--- config.mk ---
export PLATFORM = asap7
export DESIGN_NAME = pattern_ctrl_flat
export DESIGN_NICKNAME = d
export VERILOG_FILES = /design/src/rtl/vga_pkg.sv /design/src/rtl/pattern_ctrl_if.sv /design/src/rtl/btn_debounce.sv /design/src/rtl/pattern_ctrl.sv /design/src/flat_wrapper.sv
export SDC_FILE = /design/constraint.sdc
export NUM_CORES = 1
export LEC_CHECK = 0
export ABC_AREA = 1
export BUFFER_PORTS_ARGS = -buffer_cell BUFx3_ASAP7_75t_R
export CAP_MARGIN = 20
export CORE_MARGIN = 3
export CORE_UTILIZATION = 56
export CORNER = WC
export CTS_CLUSTER_DIAMETER = 15
export DETAILED_ROUTE_END_ITERATION = 12
export HOLD_SLACK_MARGIN = 6.0
export PLACE_DENSITY_LB_ADDON = 0.08
export SETUP_SLACK_MARGIN = 30.0
export SLEW_MARGIN = 20
export SYNTH_ARGS = -nofsm -noshare
export SYNTH_HDL_FRONTEND = slang
export SYNTH_SLANG_ARGS = --single-unit
--- constraint.sdc ---
# times in ps, capacitances in fF
create_clock -name clk -period 520 [get_ports clk]
set_input_delay 26 -clock clk [delete_from_list [all_inputs] [get_ports clk]]
set_output_delay 26 -clock clk [all_outputs]
set_load 10 [all_outputs]
--- src/rtl/vga_pkg.sv ---
// vga_pkg -- constants shared by the VGA test-pattern blocks.
//
// Contents:
//   H_ACTIVE / V_ACTIVE   visible resolution (640x480)
//   PAT_*                 pattern identifiers driven on pattern_sel
//   RGB_*                 3-bit colour codes {r,g,b}
//   BTN_*                 bit positions of the four buttons in a button vector
//   ctrl_state_t          controller state (MANUAL / AUTO)
//   scroll_step()         modulo-H_ACTIVE horizontal offset step
package vga_pkg;

  localparam int H_ACTIVE = 640;
  localparam int V_ACTIVE = 480;

  localparam logic [2:0] PAT_HBANDS  = 3'd0;
  localparam logic [2:0] PAT_VBANDS  = 3'd1;
  localparam logic [2:0] PAT_CHECKER = 3'd2;
  localparam logic [2:0] PAT_BOX     = 3'd3;
  localparam logic [2:0] PAT_SOLID   = 3'd4;

  localparam logic [2:0] RGB_BLACK   = 3'b000;
  localparam logic [2:0] RGB_BLUE    = 3'b001;
  localparam logic [2:0] RGB_GREEN   = 3'b010;
  localparam logic [2:0] RGB_CYAN    = 3'b011;
  localparam logic [2:0] RGB_RED     = 3'b100;
  localparam logic [2:0] RGB_MAGENTA = 3'b101;
  localparam logic [2:0] RGB_YELLOW  = 3'b110;
  localparam logic [2:0] RGB_WHITE   = 3'b111;

  localparam int BTN_UP    = 0;
  localparam int BTN_DOWN  = 1;
  localparam int BTN_LEFT  = 2;
  localparam int BTN_RIGHT = 3;

  typedef enum logic {
    ST_MANUAL = 1'b0,
    ST_AUTO   = 1'b1
  } ctrl_state_t;

  // Moves x by step pixels left or right, wrapping inside 0..H_ACTIVE-1.
  // step must be smaller than H_ACTIVE.
  function automatic logic [9:0] scroll_step(input logic [9:0] x,
                                             input int step,
                                             input logic forward);
    int s;
    s = forward ? int'(x) + step : int'(x) - step;
    if (s >= H_ACTIVE) begin
      s = s - H_ACTIVE;
    end else if (s < 0) begin
      s = s + H_ACTIVE;
    end
    return 10'(s);
  endfunction

endpackage

--- src/rtl/pattern_ctrl_if.sv ---
// pattern_ctrl_if -- button/frame inputs and pattern outputs of pattern_ctrl.
//
// Signals:
//   btn_up/down/left/right  raw asynchronous push buttons, active-high
//   frame_start             one-cycle pulse at start of vertical blanking
//   pattern_sel[2:0]        selected pattern index
//   scroll_x[9:0]           horizontal pattern offset, 0..639
//   update_pulse            one-cycle pulse when pattern_sel or scroll_x changed
//   auto_active             high while the controller auto-cycles
//
// Modports:
//   master  drives buttons and frame_start, observes the outputs
//   slave   the controller side (pattern_ctrl)
interface pattern_ctrl_if;

  logic       btn_up;
  logic       btn_down;
  logic       btn_left;
  logic       btn_right;
  logic       frame_start;
  logic [2:0] pattern_sel;
  logic [9:0] scroll_x;
  logic       update_pulse;
  logic       auto_active;

  modport master (
    output btn_up, btn_down, btn_left, btn_right, frame_start,
    input  pattern_sel, scroll_x, update_pulse, auto_active
  );

  modport slave (
    input  btn_up, btn_down, btn_left, btn_right, frame_start,
    output pattern_sel, scroll_x, update_pulse, auto_active
  );

endinterface

--- src/rtl/btn_debounce.sv ---
// btn_debounce -- synchronizer, debouncer and press detector for one button.
//
// Ports:
//   clk      clock
//   reset    asynchronous, active-high reset (clears synchronizer, count, level)
//   btn_raw  raw asynchronous button, active-high
//   press    one-cycle pulse when the accepted level goes 0 -> 1
//
// Parameters:
//   DEBOUNCE_CYCLES  consecutive identical synchronized samples needed before
//                    the accepted level follows the button
module btn_debounce #(
  parameter int DEBOUNCE_CYCLES = 250000
) (
  input  logic clk,
  input  logic reset,
  input  logic btn_raw,
  output logic press
);

  localparam int CNT_W = (DEBOUNCE_CYCLES > 1) ? $clog2(DEBOUNCE_CYCLES) : 1;
  localparam logic [CNT_W-1:0] CNT_LAST = CNT_W'(DEBOUNCE_CYCLES - 1);

  logic [1:0]       sync_ff;
  logic [CNT_W-1:0] cnt;
  logic             level;

  // cnt holds how many consecutive samples have disagreed with the accepted
  // level; any agreeing sample restarts it. The sample that completes the run
  // flips the level and, for a rising level, fires press in the same update.
  always_ff @(posedge clk or posedge reset) begin
    if (reset) begin
      sync_ff <= 2'b00;
      cnt     <= '0;
      level   <= 1'b0;
      press   <= 1'b0;
    end else begin
      sync_ff <= {sync_ff[0], btn_raw};
      press   <= 1'b0;
      if (sync_ff[1] == level) begin
        cnt <= '0;
      end else if (cnt == CNT_LAST) begin
        cnt   <= '0;
        level <= sync_ff[1];
        press <= sync_ff[1];
      end else begin
        cnt <= cnt + 1'b1;
      end
    end
  end

endmodule

--- src/rtl/pattern_ctrl.sv ---
// pattern_ctrl -- button-driven selector of VGA test pattern and scroll offset.
//
// Ports:
//   clk    pixel clock
//   reset  asynchronous, active-high reset
//   bus    pattern_ctrl_if.slave: buttons, frame_start in; pattern_sel,
//          scroll_x, update_pulse, auto_active out
//
// Button presses are collected as pending flags and applied only on a
// frame_start cycle, so outputs change exclusively on the edge after
// frame_start. Opposing presses in the same frame cancel.
//
// Build option PATTERN_CTRL_AUTO_CYCLE_EN: after AUTO_FRAMES consecutive frames
// without pending presses the controller enters AUTO and steps pattern_sel
// every AUTO_FRAMES frames until a button is pressed. Without the macro the
// controller is always MANUAL and auto_active is constant 0.
module pattern_ctrl
  import vga_pkg::*;
#(
  parameter int NUM_PATTERNS    = 5,
  parameter int DEBOUNCE_CYCLES = 250000,
  parameter int SCROLL_STEP     = 8,
  parameter int AUTO_FRAMES     = 300
) (
  input  logic clk,
  input  logic reset,
  pattern_ctrl_if.slave bus
);

  localparam logic [2:0] PAT_LAST = 3'(NUM_PATTERNS - 1);

  logic [3:0] press;
  logic [3:0] pending;
  logic [2:0] pattern_sel_q;
  logic [2:0] pattern_next;
  logic [9:0] scroll_x_q;
  logic [9:0] scroll_next;
  logic       update_pulse_q;
  logic       auto_step;

  function automatic logic [2:0] pattern_inc(input logic [2:0] p);
    return (p == PAT_LAST) ? 3'd0 : p + 3'd1;
  endfunction

  function automatic logic [2:0] pattern_dec(input logic [2:0] p);
    return (p == 3'd0) ? PAT_LAST : p - 3'd1;
  endfunction

  btn_debounce #(.DEBOUNCE_CYCLES(DEBOUNCE_CYCLES)) u_deb_up (
    .clk(clk), .reset(reset), .btn_raw(bus.btn_up), .press(press[BTN_UP])
  );

  btn_debounce #(.DEBOUNCE_CYCLES(DEBOUNCE_CYCLES)) u_deb_down (
    .clk(clk), .reset(reset), .btn_raw(bus.btn_down), .press(press[BTN_DOWN])
  );

  btn_debounce #(.DEBOUNCE_CYCLES(DEBOUNCE_CYCLES)) u_deb_left (
    .clk(clk), .reset(reset), .btn_raw(bus.btn_left), .press(press[BTN_LEFT])
  );

  btn_debounce #(.DEBOUNCE_CYCLES(DEBOUNCE_CYCLES)) u_deb_right (
    .clk(clk), .reset(reset), .btn_raw(bus.btn_right), .press(press[BTN_RIGHT])
  );

  // Values the outputs take if the current cycle is a frame_start. An auto
  // step only happens in AUTO with no press, so pending is empty then and the
  // two sources never compete.
  always_comb begin
    pattern_next = pattern_sel_q;
    scroll_next  = scroll_x_q;
    if (auto_step) begin
      pattern_next = pattern_inc(pattern_sel_q);
    end else begin
      if (pending[BTN_UP] && !pending[BTN_DOWN]) begin
        pattern_next = pattern_inc(pattern_sel_q);
      end else if (pending[BTN_DOWN] && !pending[BTN_UP]) begin
        pattern_next = pattern_dec(pattern_sel_q);
      end
      if (pending[BTN_RIGHT] && !pending[BTN_LEFT]) begin
        scroll_next = scroll_step(scroll_x_q, SCROLL_STEP, 1'b1);
      end else if (pending[BTN_LEFT] && !pending[BTN_RIGHT]) begin
        scroll_next = scroll_step(scroll_x_q, SCROLL_STEP, 1'b0);
      end
    end
  end

  // On frame_start the flags are consumed, but a press arriving in that very
  // cycle becomes the new pending set so it lands on the following frame.
  // update_pulse compares against the old values so a cancel stays silent.
  always_ff @(posedge clk or posedge reset) begin
    if (reset) begin
      pending        <= 4'b0000;
      pattern_sel_q  <= 3'd0;
      scroll_x_q     <= 10'd0;
      update_pulse_q <= 1'b0;
    end else begin
      update_pulse_q <= 1'b0;
      if (bus.frame_start) begin
        pending        <= press;
        pattern_sel_q  <= pattern_next;
        scroll_x_q     <= scroll_next;
        update_pulse_q <= (pattern_next != pattern_sel_q) ||
                          (scroll_next != scroll_x_q);
      end else begin
        pending <= pending | press;
      end
    end
  end

  assign bus.pattern_sel  = pattern_sel_q;
  assign bus.scroll_x     = scroll_x_q;
  assign bus.update_pulse = update_pulse_q;

`ifdef PATTERN_CTRL_AUTO_CYCLE_EN
  localparam int IDLE_W = (AUTO_FRAMES > 1) ? $clog2(AUTO_FRAMES) : 1;
  localparam logic [IDLE_W-1:0] IDLE_LAST = IDLE_W'(AUTO_FRAMES - 1);

  ctrl_state_t       state;
  logic [IDLE_W-1:0] idle_cnt;
  logic              auto_active_q;
  logic              any_press;

  assign any_press = |press;
  assign auto_step = bus.frame_start && (state == ST_AUTO) && !any_press &&
                     (idle_cnt == IDLE_LAST);

  // idle_cnt counts frames in MANUAL without pending presses and, once in
  // AUTO, frames until the next pattern step. Any press wins over a
  // coincident frame_start: back to MANUAL with the count restarted.
  always_ff @(posedge clk or posedge reset) begin
    if (reset) begin
      state         <= ST_MANUAL;
      idle_cnt      <= '0;
      auto_active_q <= 1'b0;
    end else if (any_press) begin
      state         <= ST_MANUAL;
      idle_cnt      <= '0;
      auto_active_q <= 1'b0;
    end else if (bus.frame_start) begin
      case (state)
        ST_MANUAL: begin
          if (|pending) begin
            idle_cnt <= '0;
          end else if (idle_cnt == IDLE_LAST) begin
            state         <= ST_AUTO;
            idle_cnt      <= '0;
            auto_active_q <= 1'b1;
          end else begin
            idle_cnt <= idle_cnt + 1'b1;
          end
        end
        ST_AUTO: begin
          if (idle_cnt == IDLE_LAST) begin
            idle_cnt <= '0;
          end else begin
            idle_cnt <= idle_cnt + 1'b1;
          end
        end
        default: begin
          state         <= ST_MANUAL;
          idle_cnt      <= '0;
          auto_active_q <= 1'b0;
        end
      endcase
    end
  end

  assign bus.auto_active = auto_active_q;
`else
  // Auto-cycle compiled out. AUTO_FRAMES is never negative, so auto_active
  // is a constant 0.
  assign auto_step       = 1'b0;
  assign bus.auto_active = (AUTO_FRAMES < 0);
`endif

endmodule
--- src/flat_wrapper.sv ---
// flat-port wrapper written by rule: the top's interface ports become plain ports
module pattern_ctrl_flat import vga_pkg::*;
#(
  parameter int NUM_PATTERNS    = 5,
  parameter int DEBOUNCE_CYCLES = 250000,
  parameter int SCROLL_STEP     = 8,
  parameter int AUTO_FRAMES     = 300
)
  (clk, reset, bus_btn_up, bus_btn_down, bus_btn_left, bus_btn_right, bus_frame_start, bus_pattern_sel, bus_scroll_x, bus_update_pulse, bus_auto_active);
  pattern_ctrl_if bus_i ();
  input  logic clk;
  input  logic reset;
  input wire logic [$bits(bus_i.btn_up)-1:0] bus_btn_up;
  input wire logic [$bits(bus_i.btn_down)-1:0] bus_btn_down;
  input wire logic [$bits(bus_i.btn_left)-1:0] bus_btn_left;
  input wire logic [$bits(bus_i.btn_right)-1:0] bus_btn_right;
  input wire logic [$bits(bus_i.frame_start)-1:0] bus_frame_start;
  output wire logic [$bits(bus_i.pattern_sel)-1:0] bus_pattern_sel;
  output wire logic [$bits(bus_i.scroll_x)-1:0] bus_scroll_x;
  output wire logic [$bits(bus_i.update_pulse)-1:0] bus_update_pulse;
  output wire logic [$bits(bus_i.auto_active)-1:0] bus_auto_active;
  assign bus_i.btn_up = bus_btn_up;
  assign bus_i.btn_down = bus_btn_down;
  assign bus_i.btn_left = bus_btn_left;
  assign bus_i.btn_right = bus_btn_right;
  assign bus_i.frame_start = bus_frame_start;
  assign bus_pattern_sel = bus_i.pattern_sel;
  assign bus_scroll_x = bus_i.scroll_x;
  assign bus_update_pulse = bus_i.update_pulse;
  assign bus_auto_active = bus_i.auto_active;
  pattern_ctrl #(.NUM_PATTERNS(NUM_PATTERNS), .DEBOUNCE_CYCLES(DEBOUNCE_CYCLES), .SCROLL_STEP(SCROLL_STEP), .AUTO_FRAMES(AUTO_FRAMES)) u_core (.clk(clk), .reset(reset), .bus(bus_i));
endmodule
==> flow_metrics.env, run 1 <==
export IMPL_status="complete, no violations"
export IMPL_clkLatencyLatePin_ps=100
export IMPL_p_leak_nw=975
export IMPL_dr_wl_m4_um=84
export IMPL_drtIter0Drc=120
export IMPL_grt_usage=0.0539
export IMPL_max_cap_violations=0
export IMPL_place_congestion=0.563
export IMPL_pwr_share_clk=0.357
export IMPL_worstPathArrival_ps=476
export IMPL_htreeDepth=3
export IMPL_drt_total_wl_um=1510
export IMPL_yosysTopAreaCellShare=0.433
export IMPL_die_area_sq_um=349
export IMPL_yosys_register_bits=103
export IMPL_grt_pass1_wl_um=2550
export IMPL_dp_final_hpwl_um=1150
export IMPL_grt_start_max_net_pins=71
export IMPL_multi_input_area_sq_um=45.7
export IMPL_layout_setup_ws_ps=113
export IMPL_setup_worst_path_end_class="register"
export IMPL_ys_seq_area_frac=0.433
export IMPL_drc=0
export IMPL_min_period_ps=407
export IMPL_syn_to_final_growth_pct=13.6
export IMPL_seqPwrFrac=0.430
export IMPL_cts_made_buffers=9
export IMPL_cts_root_buf="BUFx4"
export IMPL_std_cell_rows=46
export IMPL_path_cells="NOR2x2 > NAND2x2 > NOR2x2 > AND3x1 > AOI21x1 > INVx3 > AOI21x1"
export IMPL_yosysWarnings=1
export IMPL_combPwrFrac=0.214
export IMPL_layout_nets=813
export IMPL_vias=5886
export IMPL_clock_sink_count=103
export IMPL_diodes=0
export IMPL_report_final_slew_viol_count=0
export IMPL_synth_largest_area_cell="DFFASRHQNx1"
export IMPL_initial_core_util=0.575
export IMPL_final_setup_viol_count=0
export IMPL_min_period_over_period=0.782
export IMPL_synth_common_cells="DFFASRHQNx1 (103), INVx1 (94), NOR2x1 (88), NAND2x1 (59), AND3x1 (52)"
export IMPL_p_sw_w=0.000110
export IMPL_synth_cell_type_count=36
export IMPL_io_pins=22
export IMPL_grt_remaining_overflow=0
export IMPL_cpMaxStageDelayCell="DFFASRHQNx1"
export IMPL_syn_cell_area_sq_um=90.2
export IMPL_rsz0062_at_grt="no"
export IMPL_cts_reportedPaths_clkPinSlew_ps=44
export IMPL_switching_share=0.381
export IMPL_slowest_delay_ps=115
export IMPL_viasPerCell=6.52
export IMPL_ys_top_cells_by_area="DFFASRHQNx1 (43%), NOR2x1 (8.5%), NAND2x1 (5.7%)"
export IMPL_wire_per_inst_um=1.67
export IMPL_core_area_sq_um=157
export IMPL_fin_skew_ps=8.26
export IMPL_synth_most_common_cell="DFFASRHQNx1"
export IMPL_crit_path_start_kind="register"
export IMPL_drive_gt1_frac=0.200
export IMPL_fmax_mhz=2460
export IMPL_synthCells=657
export IMPL_r2r_slack_ps=113
export IMPL_hold_class="primary input to async pin"
export IMPL_ctsHoldBuffers=21
export IMPL_dp_slack_ps=119
export IMPL_critPathKind="register to register"
export IMPL_rr_worst_depth=7
export IMPL_ir_worst_vdd_mv=1.10
export IMPL_stdcell_count=903
export IMPL_path_max_fanout=8
export IMPL_fillCellCount=874
export IMPL_internal_power_w=0.000177
export IMPL_wl_m2_um=596
export IMPL_syn_area_per_cell_sq_um=0.137
export IMPL_tightest_slew_ps=146
export IMPL_drtPass1Iterations=2
export IMPL_synthFlopType="DFFASRHQNx1"
export IMPL_fin_area_sq_um=102
export IMPL_cts_tree="built"
export IMPL_die_x_um=18.7
export IMPL_dp_cells=863
export IMPL_crit_required_ps=589
export IMPL_finalSetupTns_ps=0
export IMPL_finalHoldViolCount=0
export IMPL_final_antenna_net_count=0
export IMPL_dr_wl_m3_um=794
export IMPL_io_buffers=17
export IMPL_cts_resized=0
export IMPL_seq_area_sq_um=39.0
export IMPL_relSlewSlack=0.544
export IMPL_async_reset_ff_frac=1.00
export IMPL_grt_pass1_vias=5520
export IMPL_die_h_um=18.7
export IMPL_post_cts_setup_buffers=0
export IMPL_dpl_cell_area_sq_um=98.5
export IMPL_clock_path_buffers=2
export IMPL_p_per_area_mw_per_mm2=2810
==> area by class of cell <==
type / count / share of cell area
timing repair buffer: 44 / 0.0391
clock inverter: 3 / 0.00299
clock buffer: 13 / 0.0141
inverter: 102 / 0.0453
tie: 107 / 0.0457
sequential: 103 / 0.381
tap: 92 / 0.0262
multi-input combinational: 439 / 0.446
==> final timing paths <==
kind                                                 end                           from
min in group clk            u_core.u_deb_left.sync_ff[0]                   bus_btn_left
hold reg to reg            u_core.u_deb_right.sync_ff[1]  u_core.u_deb_right.sync_ff[0]
setup / recovery               u_core.u_deb_down.cnt[14]       u_core.u_deb_down.cnt[0]
hold / removal                 u_core.bus.pattern_sel[2]                          reset
setup reg to reg               u_core.u_deb_down.cnt[14]       u_core.u_deb_down.cnt[0]
max in group asynchronous        u_core.u_deb_up.cnt[13]                          reset
==> power by group through the flow <==
stage	sequential, W	combinational [W]	clock (W)
finish	0.000124	0.0000614	0.000103
global route	0.000124	0.0000646	0.000110
CTS	0.000124	0.0000602	0.000105
detailed placement	0.000127	0.0000580	0
global placement	0.000127	0.0000572	0
floorplan	0.000124	0.0000518	0
==> through the flow <==
| step | util | hold WS (ps) | power (W) |
|---|---|---|---|
| floorplan | - | 7.14 | 0.000176 |
| global placement | 0.627 | 30.8 | 0.000184 |
| detailed placement | 0.627 | 30.8 | 0.000185 |
| CTS | 0.648 | 17.7 | 0.000289 |
| global route | 0.653 | 7.86 | 0.000299 |
| finish | 0.653 | 14.2 | 0.000288 |
==> cell families after synthesis <==
logic type | synth area share
DFF | 0.433
AOI/OAI and AO/OA | 0.126
and+or+nand+nor | 0.339
buffers and inverters | 0.0603
other | 0.000970
xor gates and xnor gates | 0.0414
==> worst max-delay path, delay by kind of cell, from the launching register on <==
| kind | cells | cell delay (ps) |
|---|---|---|
| AO/OA/AOI/OAI | 2 | 78 |
| buffers and inverters | 1 | 34 |
| flip-flops | 1 | 115 |
| AND/OR/NAND/NOR | 4 | 147 |
==> registers in the layout, indices dropped and copies added (netlist names), 3 cells and up <==
name,count
u_core.pending,4
u_core.u_deb_left.cnt,18
u_core.u_deb_down.cnt,18
u_core.bus.pattern_sel,3
u_core.u_deb_up.cnt,18
u_core.bus.scroll_x,7
u_core.u_deb_right.cnt,18
==> layout by cell type (no fill, tap or decap), types with 2 or more instances in the layout <==
| cell | instances |
|---|---|
| AOI21x1 | 29 |
| AND3x2 | 3 |
| BUFx16f | 2 |
| TIEHIx1 | 103 |
| AO21x1 | 32 |
| INVx4 | 2 |
| NAND2x1 | 59 |
| XNOR2x1 | 2 |
| INVx2 | 7 |
| OAI21x1 | 24 |
| OR3x1 | 7 |
| INVx1 | 93 |
| TIELOx1 | 4 |
| OR4x1 | 5 |
| BUFx2 | 25 |
| AND4x1 | 20 |
| XOR2x2 | 14 |
| NOR3x1 | 7 |
| OA21x2 | 13 |
| AOI211x1 | 3 |
| NAND2x2 | 7 |
| AND3x1 | 52 |
| AND2x2 | 30 |
| NAND3x1 | 14 |
| BUFx3 | 18 |
| BUFx4 | 9 |
| NOR2x1 | 88 |
| DFFASRHQNx1 | 103 |
| XNOR2x2 | 6 |
| NOR2x2 | 13 |
| OR2x2 | 4 |
==> layer usage <==
| layer | global-route usage | share of wire | vias up |
|---|---|---|---|
| M7 | 0 | 0 | - |
| M6 | 0 | 0 | 0 |
| M5 | 0.0135 | 0.023 | 0 |
| M4 | 0.0175 | 0.056 | 37 |
| M3 | 0.111 | 0.53 | 230 |
| M2 | 0.119 | 0.39 | 3327 |
| M1 | - | - | 2292 |
(Power assumes the default switching activity.)
==> run 2, diff against run 1 <==
- clock period: 520 -> 350 ps (I/O delays scaled with it)
==> run 2 against run 1 <==
  * Combinational power grew 130%
  * Maximum frequency up 8.4%
  * The run now ends with negative setup slack unresolved
  * Largest cell class unchanged
  * Wire length up 19%
  * Largest power group unchanged
  * Critical endpoint is now u_core.u_deb_down.cnt[15]
  * Core utilization rose by 12 points
==> flow_metrics.env, run 2 (same netlist as run 1, synthesis figures left out) <==
export IMPL_final_util=0.777
export IMPL_grt_pass1_vias=6406
export IMPL_failed_checks="negative setup slack"
export IMPL_finalHoldViolCount=0
export IMPL_relSlewSlack=0.473
export IMPL_diodes=0
export IMPL_final_antenna_net_count=0
export IMPL_vias=6751
export IMPL_drive_gt1_frac=0.396
export IMPL_max_cap_violations=0
export IMPL_path_cells="NOR2x2 > NAND2x2 > NOR2x2 > AND3x2 > AOI21x1 > INVx3 > AOI21x1"
export IMPL_crit_required_ps=416
export IMPL_clock_path_buffers=2
export IMPL_std_cell_rows=46
export IMPL_final_setup_viol_count=43
export IMPL_p_leak_nw=1490
export IMPL_ir_worst_vdd_mv=2.04
export IMPL_cpMaxStageDelayCell="DFFASRHQNx1"
export IMPL_clock_sink_count=103
export IMPL_drtIter0Drc=113
export IMPL_report_final_slew_viol_count=0
export IMPL_finalSetupTns_ps=-391
export IMPL_cts_root_buf="BUFx4"
export IMPL_wire_per_inst_um=1.66
export IMPL_min_period_over_period=1.07
export IMPL_viasPerCell=6.23
export IMPL_crit_path_start_kind="register"
export IMPL_status="finished, violations left"
export IMPL_die_x_um=18.7
export IMPL_dpl_cell_area_sq_um=109
export IMPL_drt_total_wl_um=1800
export IMPL_mostFrequentLayoutCell="BUFx2"
export IMPL_path_buf_inv=1
export IMPL_cts_tree="built"
export IMPL_rsz0062_at_grt="yes"
export IMPL_dp_final_hpwl_um=1280
export IMPL_drtPass1Iterations=4
export IMPL_dr_wl_m4_um=134
export IMPL_die_area_sq_um=349
export IMPL_path_max_fanout=7
export IMPL_layout_common_cells="BUFx2 (143), DFFASRHQNx1 (103), TIEHIx1 (103)"
export IMPL_clkLatencyLatePin_ps=97
export IMPL_critPathKind="register to register"
export IMPL_place_congestion=0.578
export IMPL_syn_to_final_growth_pct=35.2
export IMPL_cp_top_family="simple AND/OR/NAND/NOR gates"
export IMPL_io_buffers=17
export IMPL_p_per_area_mw_per_mm2=3840
export IMPL_layout_nets=994
export IMPL_hold_class="primary input to async pin"
export IMPL_min_period_ps=375
export IMPL_core_area_sq_um=157
export IMPL_grt_start_max_net_pins=36
export IMPL_tightest_slew_ps=169
export IMPL_dr_wl_m3_um=954
export IMPL_layout_setup_ws_ps=-25.2
export IMPL_grt_pass1_wl_um=2930
export IMPL_setup_worst_path_end_class="register"
export IMPL_drc=0
export IMPL_r2r_slack_ps=-25
export IMPL_cts_reportedPaths_clkPinSlew_ps=46
export IMPL_grt_remaining_overflow=0
export IMPL_slowest_delay_ps=108
export IMPL_cts_made_buffers=9
export IMPL_fmax_mhz=2670
export IMPL_fin_skew_ps=8.01
export IMPL_finalPower_w=0.000469
export IMPL_wl_m2_um=682
export IMPL_fin_area_sq_um=122
export IMPL_die_h_um=18.7
export IMPL_io_pins=22
export IMPL_htreeDepth=3
export IMPL_grt_usage=0.0621
export IMPL_initial_core_util=0.575
export IMPL_worstPathArrival_ps=441
run 2: worst register-to-register path: cells and delay by family (launching register included):
family                 cells  stage delay [ps]
DFF                        1              108
buffers and inverters      1               34
AOI/OAI and AO/OA          2               75
and+or+nand+nor            4              127
run 2: stage by stage:
step,cells,hold WS [ps],setup slack [ps]
2_1_floorplan,762,-1.36,-25.6
3_3_place_gp,981,22.1,-14.9
3_5_place_dp,981,22.3,-24.6
4_1_cts,1067,11.3,-24.1
5_1_grt,1084,10.5,-40.3
6_report,1084,14.4,-25.2
run 2: final timing paths:
check	cells after the start	endpoint	startpoint
worst min register to register	1	u_core.u_deb_left.sync_ff[1]	u_core.u_deb_left.sync_ff[0]
max in group asynchronous	5	u_core.u_deb_up.cnt[7]	reset
worst max-delay path	7	u_core.u_deb_down.cnt[15]	u_core.u_deb_down.cnt[1]
worst min-delay path	5	u_core.u_deb_left.cnt[2]	reset
worst max register to register	7	u_core.u_deb_down.cnt[15]	u_core.u_deb_down.cnt[1]
min in group clk	5	u_core.u_deb_left.sync_ff[0]	bus_btn_left
run 2: report_power, final:
part	leakage [nW]	switching (W)	internal (W)	total (W)
logic	1260	0.0000813	0.0000590	0.000142
registers	200	0.00000641	0.000172	0.000178
clock network	28.1	0.0000905	0.0000584	0.000149
total	1490	0.000178	0.000289	0.000469
run 2: final cells by class:
type | count | area (sq um)
Clock buffer | 12 | 1.34
Clock inverter | 4 | 0.350
Fill cell | 737 | 35.0
Inverter | 102 | 5.19
Multi-Input combinational cell | 439 | 48.3
Sequential cell | 103 | 39.0
Tap cell | 92 | 2.68
Tie cell | 107 | 4.68
Timing Repair Buffer | 225 | 20.3
run 2: repair_timing:
item / 4_1_cts / 5_1_grt
resized for setup: 90 / 37
setup buffers: 47 / 17
endpoints found under the hold margin: 52 / 0
setup endpoints to repair: 89 / 89
hold buffers: 23 / 0
pin swaps: 55 / 31
run 2: layer usage:
metal / GRT usage / up-vias / part of all wire
M1: - / 2649 / -
M2: 0.139 / 3769 / 0.38
M4: 0.0112 / 22 / 0.075
M3: 0.136 / 311 / 0.53
M6: 0 / 0 / 0
M7: 0 / - / 0
M5: 0.0126 / 0 / 0.013
==> run 3, diff against run 2 <==
==> constraint.sdc (replaced) <==
# times in ps, capacitances in fF
create_clock -name clk -period 350 [get_ports clk]
set_input_delay 17.5 -clock clk [delete_from_list [all_inputs] [get_ports clk]]
set_output_delay 17.5 -clock clk [all_outputs]
set_load 5 [all_outputs]
==> run 3 against run 2 <==
  * The flow still finishes with violations (negative setup slack)
  * Clock skew fell by 0.25 ps
  * First-iteration DRC count decreased by 11%
  * Register-to-register slack got worse by 2 ps
  * Core utilization shrank 0.85 points
  * Sequential share of layout area is 0.35 points higher
  * Sequential cell count stayed put
==> flow_metrics.env, run 3 (same netlist as run 1, synthesis figures left out) <==
export IMPL_status="finished, violations left"
export IMPL_failed_checks="negative setup slack"
export IMPL_dp_final_hpwl_um=1250
export IMPL_cts_tree="built"
export IMPL_p_per_area_mw_per_mm2=3770
export IMPL_fillCellCount=746
export IMPL_clkLatencyLatePin_ps=98
export IMPL_initial_core_util=0.575
export IMPL_setup_worst_path_end_class="register"
export IMPL_final_util=0.769
export IMPL_die_area_sq_um=349
export IMPL_internal_power_w=0.000289
export IMPL_report_final_slew_viol_count=0
export IMPL_fmax_mhz=2650
export IMPL_worstPathArrival_ps=444
export IMPL_hold_class="primary input to async pin"
export IMPL_layout_nets=997
export IMPL_place_congestion=0.562
export IMPL_wire_per_inst_um=1.59
export IMPL_setup_worst_path_start="u_core.u_deb_down.cnt[1]"
export IMPL_layout_common_cells="BUFx2 (151), DFFASRHQNx1 (103), TIEHIx1 (103)"
export IMPL_diodes=0
export IMPL_core_area_sq_um=157
export IMPL_r2r_end="u_core.u_deb_down.cnt[14]"
export IMPL_switching_share=0.361
export IMPL_min_period_over_period=1.08
export IMPL_htreeDepth=3
export IMPL_layout_setup_ws_ps=-26.9
export IMPL_rr_worst_depth=7
export IMPL_clock_sink_count=103
export IMPL_drtPass1Iterations=4
export IMPL_multi_input_area_sq_um=48.1
export IMPL_viasPerCell=6.19
export IMPL_mostFrequentLayoutCell="BUFx2"
export IMPL_dr_wl_m3_um=910
export IMPL_finalHoldViolCount=0
export IMPL_die_x_um=18.7
export IMPL_rsz0062_at_grt="yes"
export IMPL_ir_worst_vdd_mv=2.54
export IMPL_drive_gt1_frac=0.395
export IMPL_critPathKind="register to register"
export IMPL_cpMaxStageDelayCell="DFFASRHQNx1"
export IMPL_drtIter0Drc=101
export IMPL_dp_slack_ps=-24.1
export IMPL_cts_root_buf="BUFx4"
export IMPL_relSlewSlack=0.690
export IMPL_vias=6726
export IMPL_min_period_ps=377
export IMPL_highest_layer="M5"
export IMPL_grt_usage=0.0615
export IMPL_grt_pass1_wl_um=2920
export IMPL_crit_required_ps=418
export IMPL_grt_start_max_net_pins=38
export IMPL_path_max_fanout=7
export IMPL_slowest_delay_ps=108
export IMPL_final_antenna_net_count=0
export IMPL_combPwrFrac=0.260
export IMPL_p_leak_nw=1430
export IMPL_seqPwrFrac=0.394
export IMPL_p_sw_w=0.000164
export IMPL_dr_wl_m4_um=129
export IMPL_die_h_um=18.7
export IMPL_clock_path_buffers=2
export IMPL_crit_path_start_kind="register"
export IMPL_grt_pass1_vias=6341
export IMPL_syn_to_final_growth_pct=33.7
export IMPL_r2r_start="u_core.u_deb_down.cnt[1]"
export IMPL_drc=0
export IMPL_std_cell_rows=46
export IMPL_cts_reportedPaths_clkPinSlew_ps=45
export IMPL_drt_total_wl_um=1730
export IMPL_io_buffers=17
export IMPL_r2r_slack_ps=-27
export IMPL_grt_remaining_overflow=0
export IMPL_path_cells="NOR2x2 > NAND2x2 > NOR2x2 > AND3x1 > AOI21x1 > INVx3 > AOI21x1"
export IMPL_tightest_slew_ps=99.3
export IMPL_pwr_share_clk=0.346
export IMPL_seq_area_sq_um=39.0
export IMPL_io_pins=22
export IMPL_wl_m2_um=669
export IMPL_cts_made_buffers=9
export IMPL_fin_skew_ps=7.76
export IMPL_max_cap_violations=0
export IMPL_final_setup_viol_count=38
## run 3: changes by cell type in the layout (fill, tap and decap cells not counted), moves of 4 or more
cell,delta
BUFx12f,-6
BUFx2,+8
BUFx3,+7
BUFx6f,-4
INVx2,+4
## run 3: per-stage QoR
stage	total power [W]	TNS [ps]	cells	area [sq um]	hold WS (ps)
2_1_floorplan	0.000252	-207	762	96.2	-1.36
3_3_place_gp	0.000271	-142	978	109	22.2
3_5_place_dp	0.000273	-305	978	109	22.3
4_1_cts	0.000445	-240	1063	117	9.32
5_1_grt	0.000472	-903	1087	121	8.22
6_report	0.000455	-351	1087	121	12.2
## run 3: what timing repair did
item                       CTS  global route
setup endpoints to repair   87            90
pin swaps                   55            45
hold endpoints to repair    53             0
cloned                       0             0
hold buffers                23             0
setup buffers               46            22
resized for setup           59            39
## run 3: metal layers
layer / vias to the layer above / GRT usage
M1: 2655 / -
M6: 0 / 0
M4: 28 / 0.0158
M7: - / 0
M3: 327 / 0.130
M2: 3716 / 0.141
M5: 0 / 0.00947
## run 3: worst max-delay path by stage
stage / slack (ps) / depth (start not counted) / end
floorplan: -26 / 8 / u_core.u_deb_left.cnt[15]
global placement: -20 / 7 / u_core.u_deb_down.cnt[15]
detailed placement: -24 / 7 / u_core.u_deb_down.cnt[14]
CTS: -22 / 7 / u_core.u_deb_down.cnt[14]
global route: -38 / 7 / u_core.u_deb_down.cnt[14]
finish: -27 / 7 / u_core.u_deb_down.cnt[14]
## run 3: critical path, delay by kind of cell, from the launching register on
kind                   cells  cell delay, ps
AND/OR/NAND/NOR            4             126
buffers and inverters      1              34
flip-flops                 1             108
AO/OA/AOI/OAI              2              78
## run 3: area by class of cell
| cell class | instances | area share |
|---|---|---|
| clock inverters | 3 | 0.00242 |
| tie cells | 107 | 0.0388 |
| repair buffers | 228 | 0.159 |
| flip-flops and latches | 103 | 0.324 |
| multi-input cells | 439 | 0.399 |
| inverters | 102 | 0.0419 |
| clock buffers | 13 | 0.0128 |
| well taps | 92 | 0.0222 |
## run 3: power groups by stage
stage | Sequential, W | Combinational, W | Clock (W)
after global placement | 0.000185 | 0.0000860 | 0
after global routing | 0.000180 | 0.000123 | 0.000168
after CTS | 0.000179 | 0.000107 | 0.000159
after detailed placement | 0.000185 | 0.0000872 | 0
final | 0.000179 | 0.000118 | 0.000157
after floorplan | 0.000185 | 0.0000675 | 0
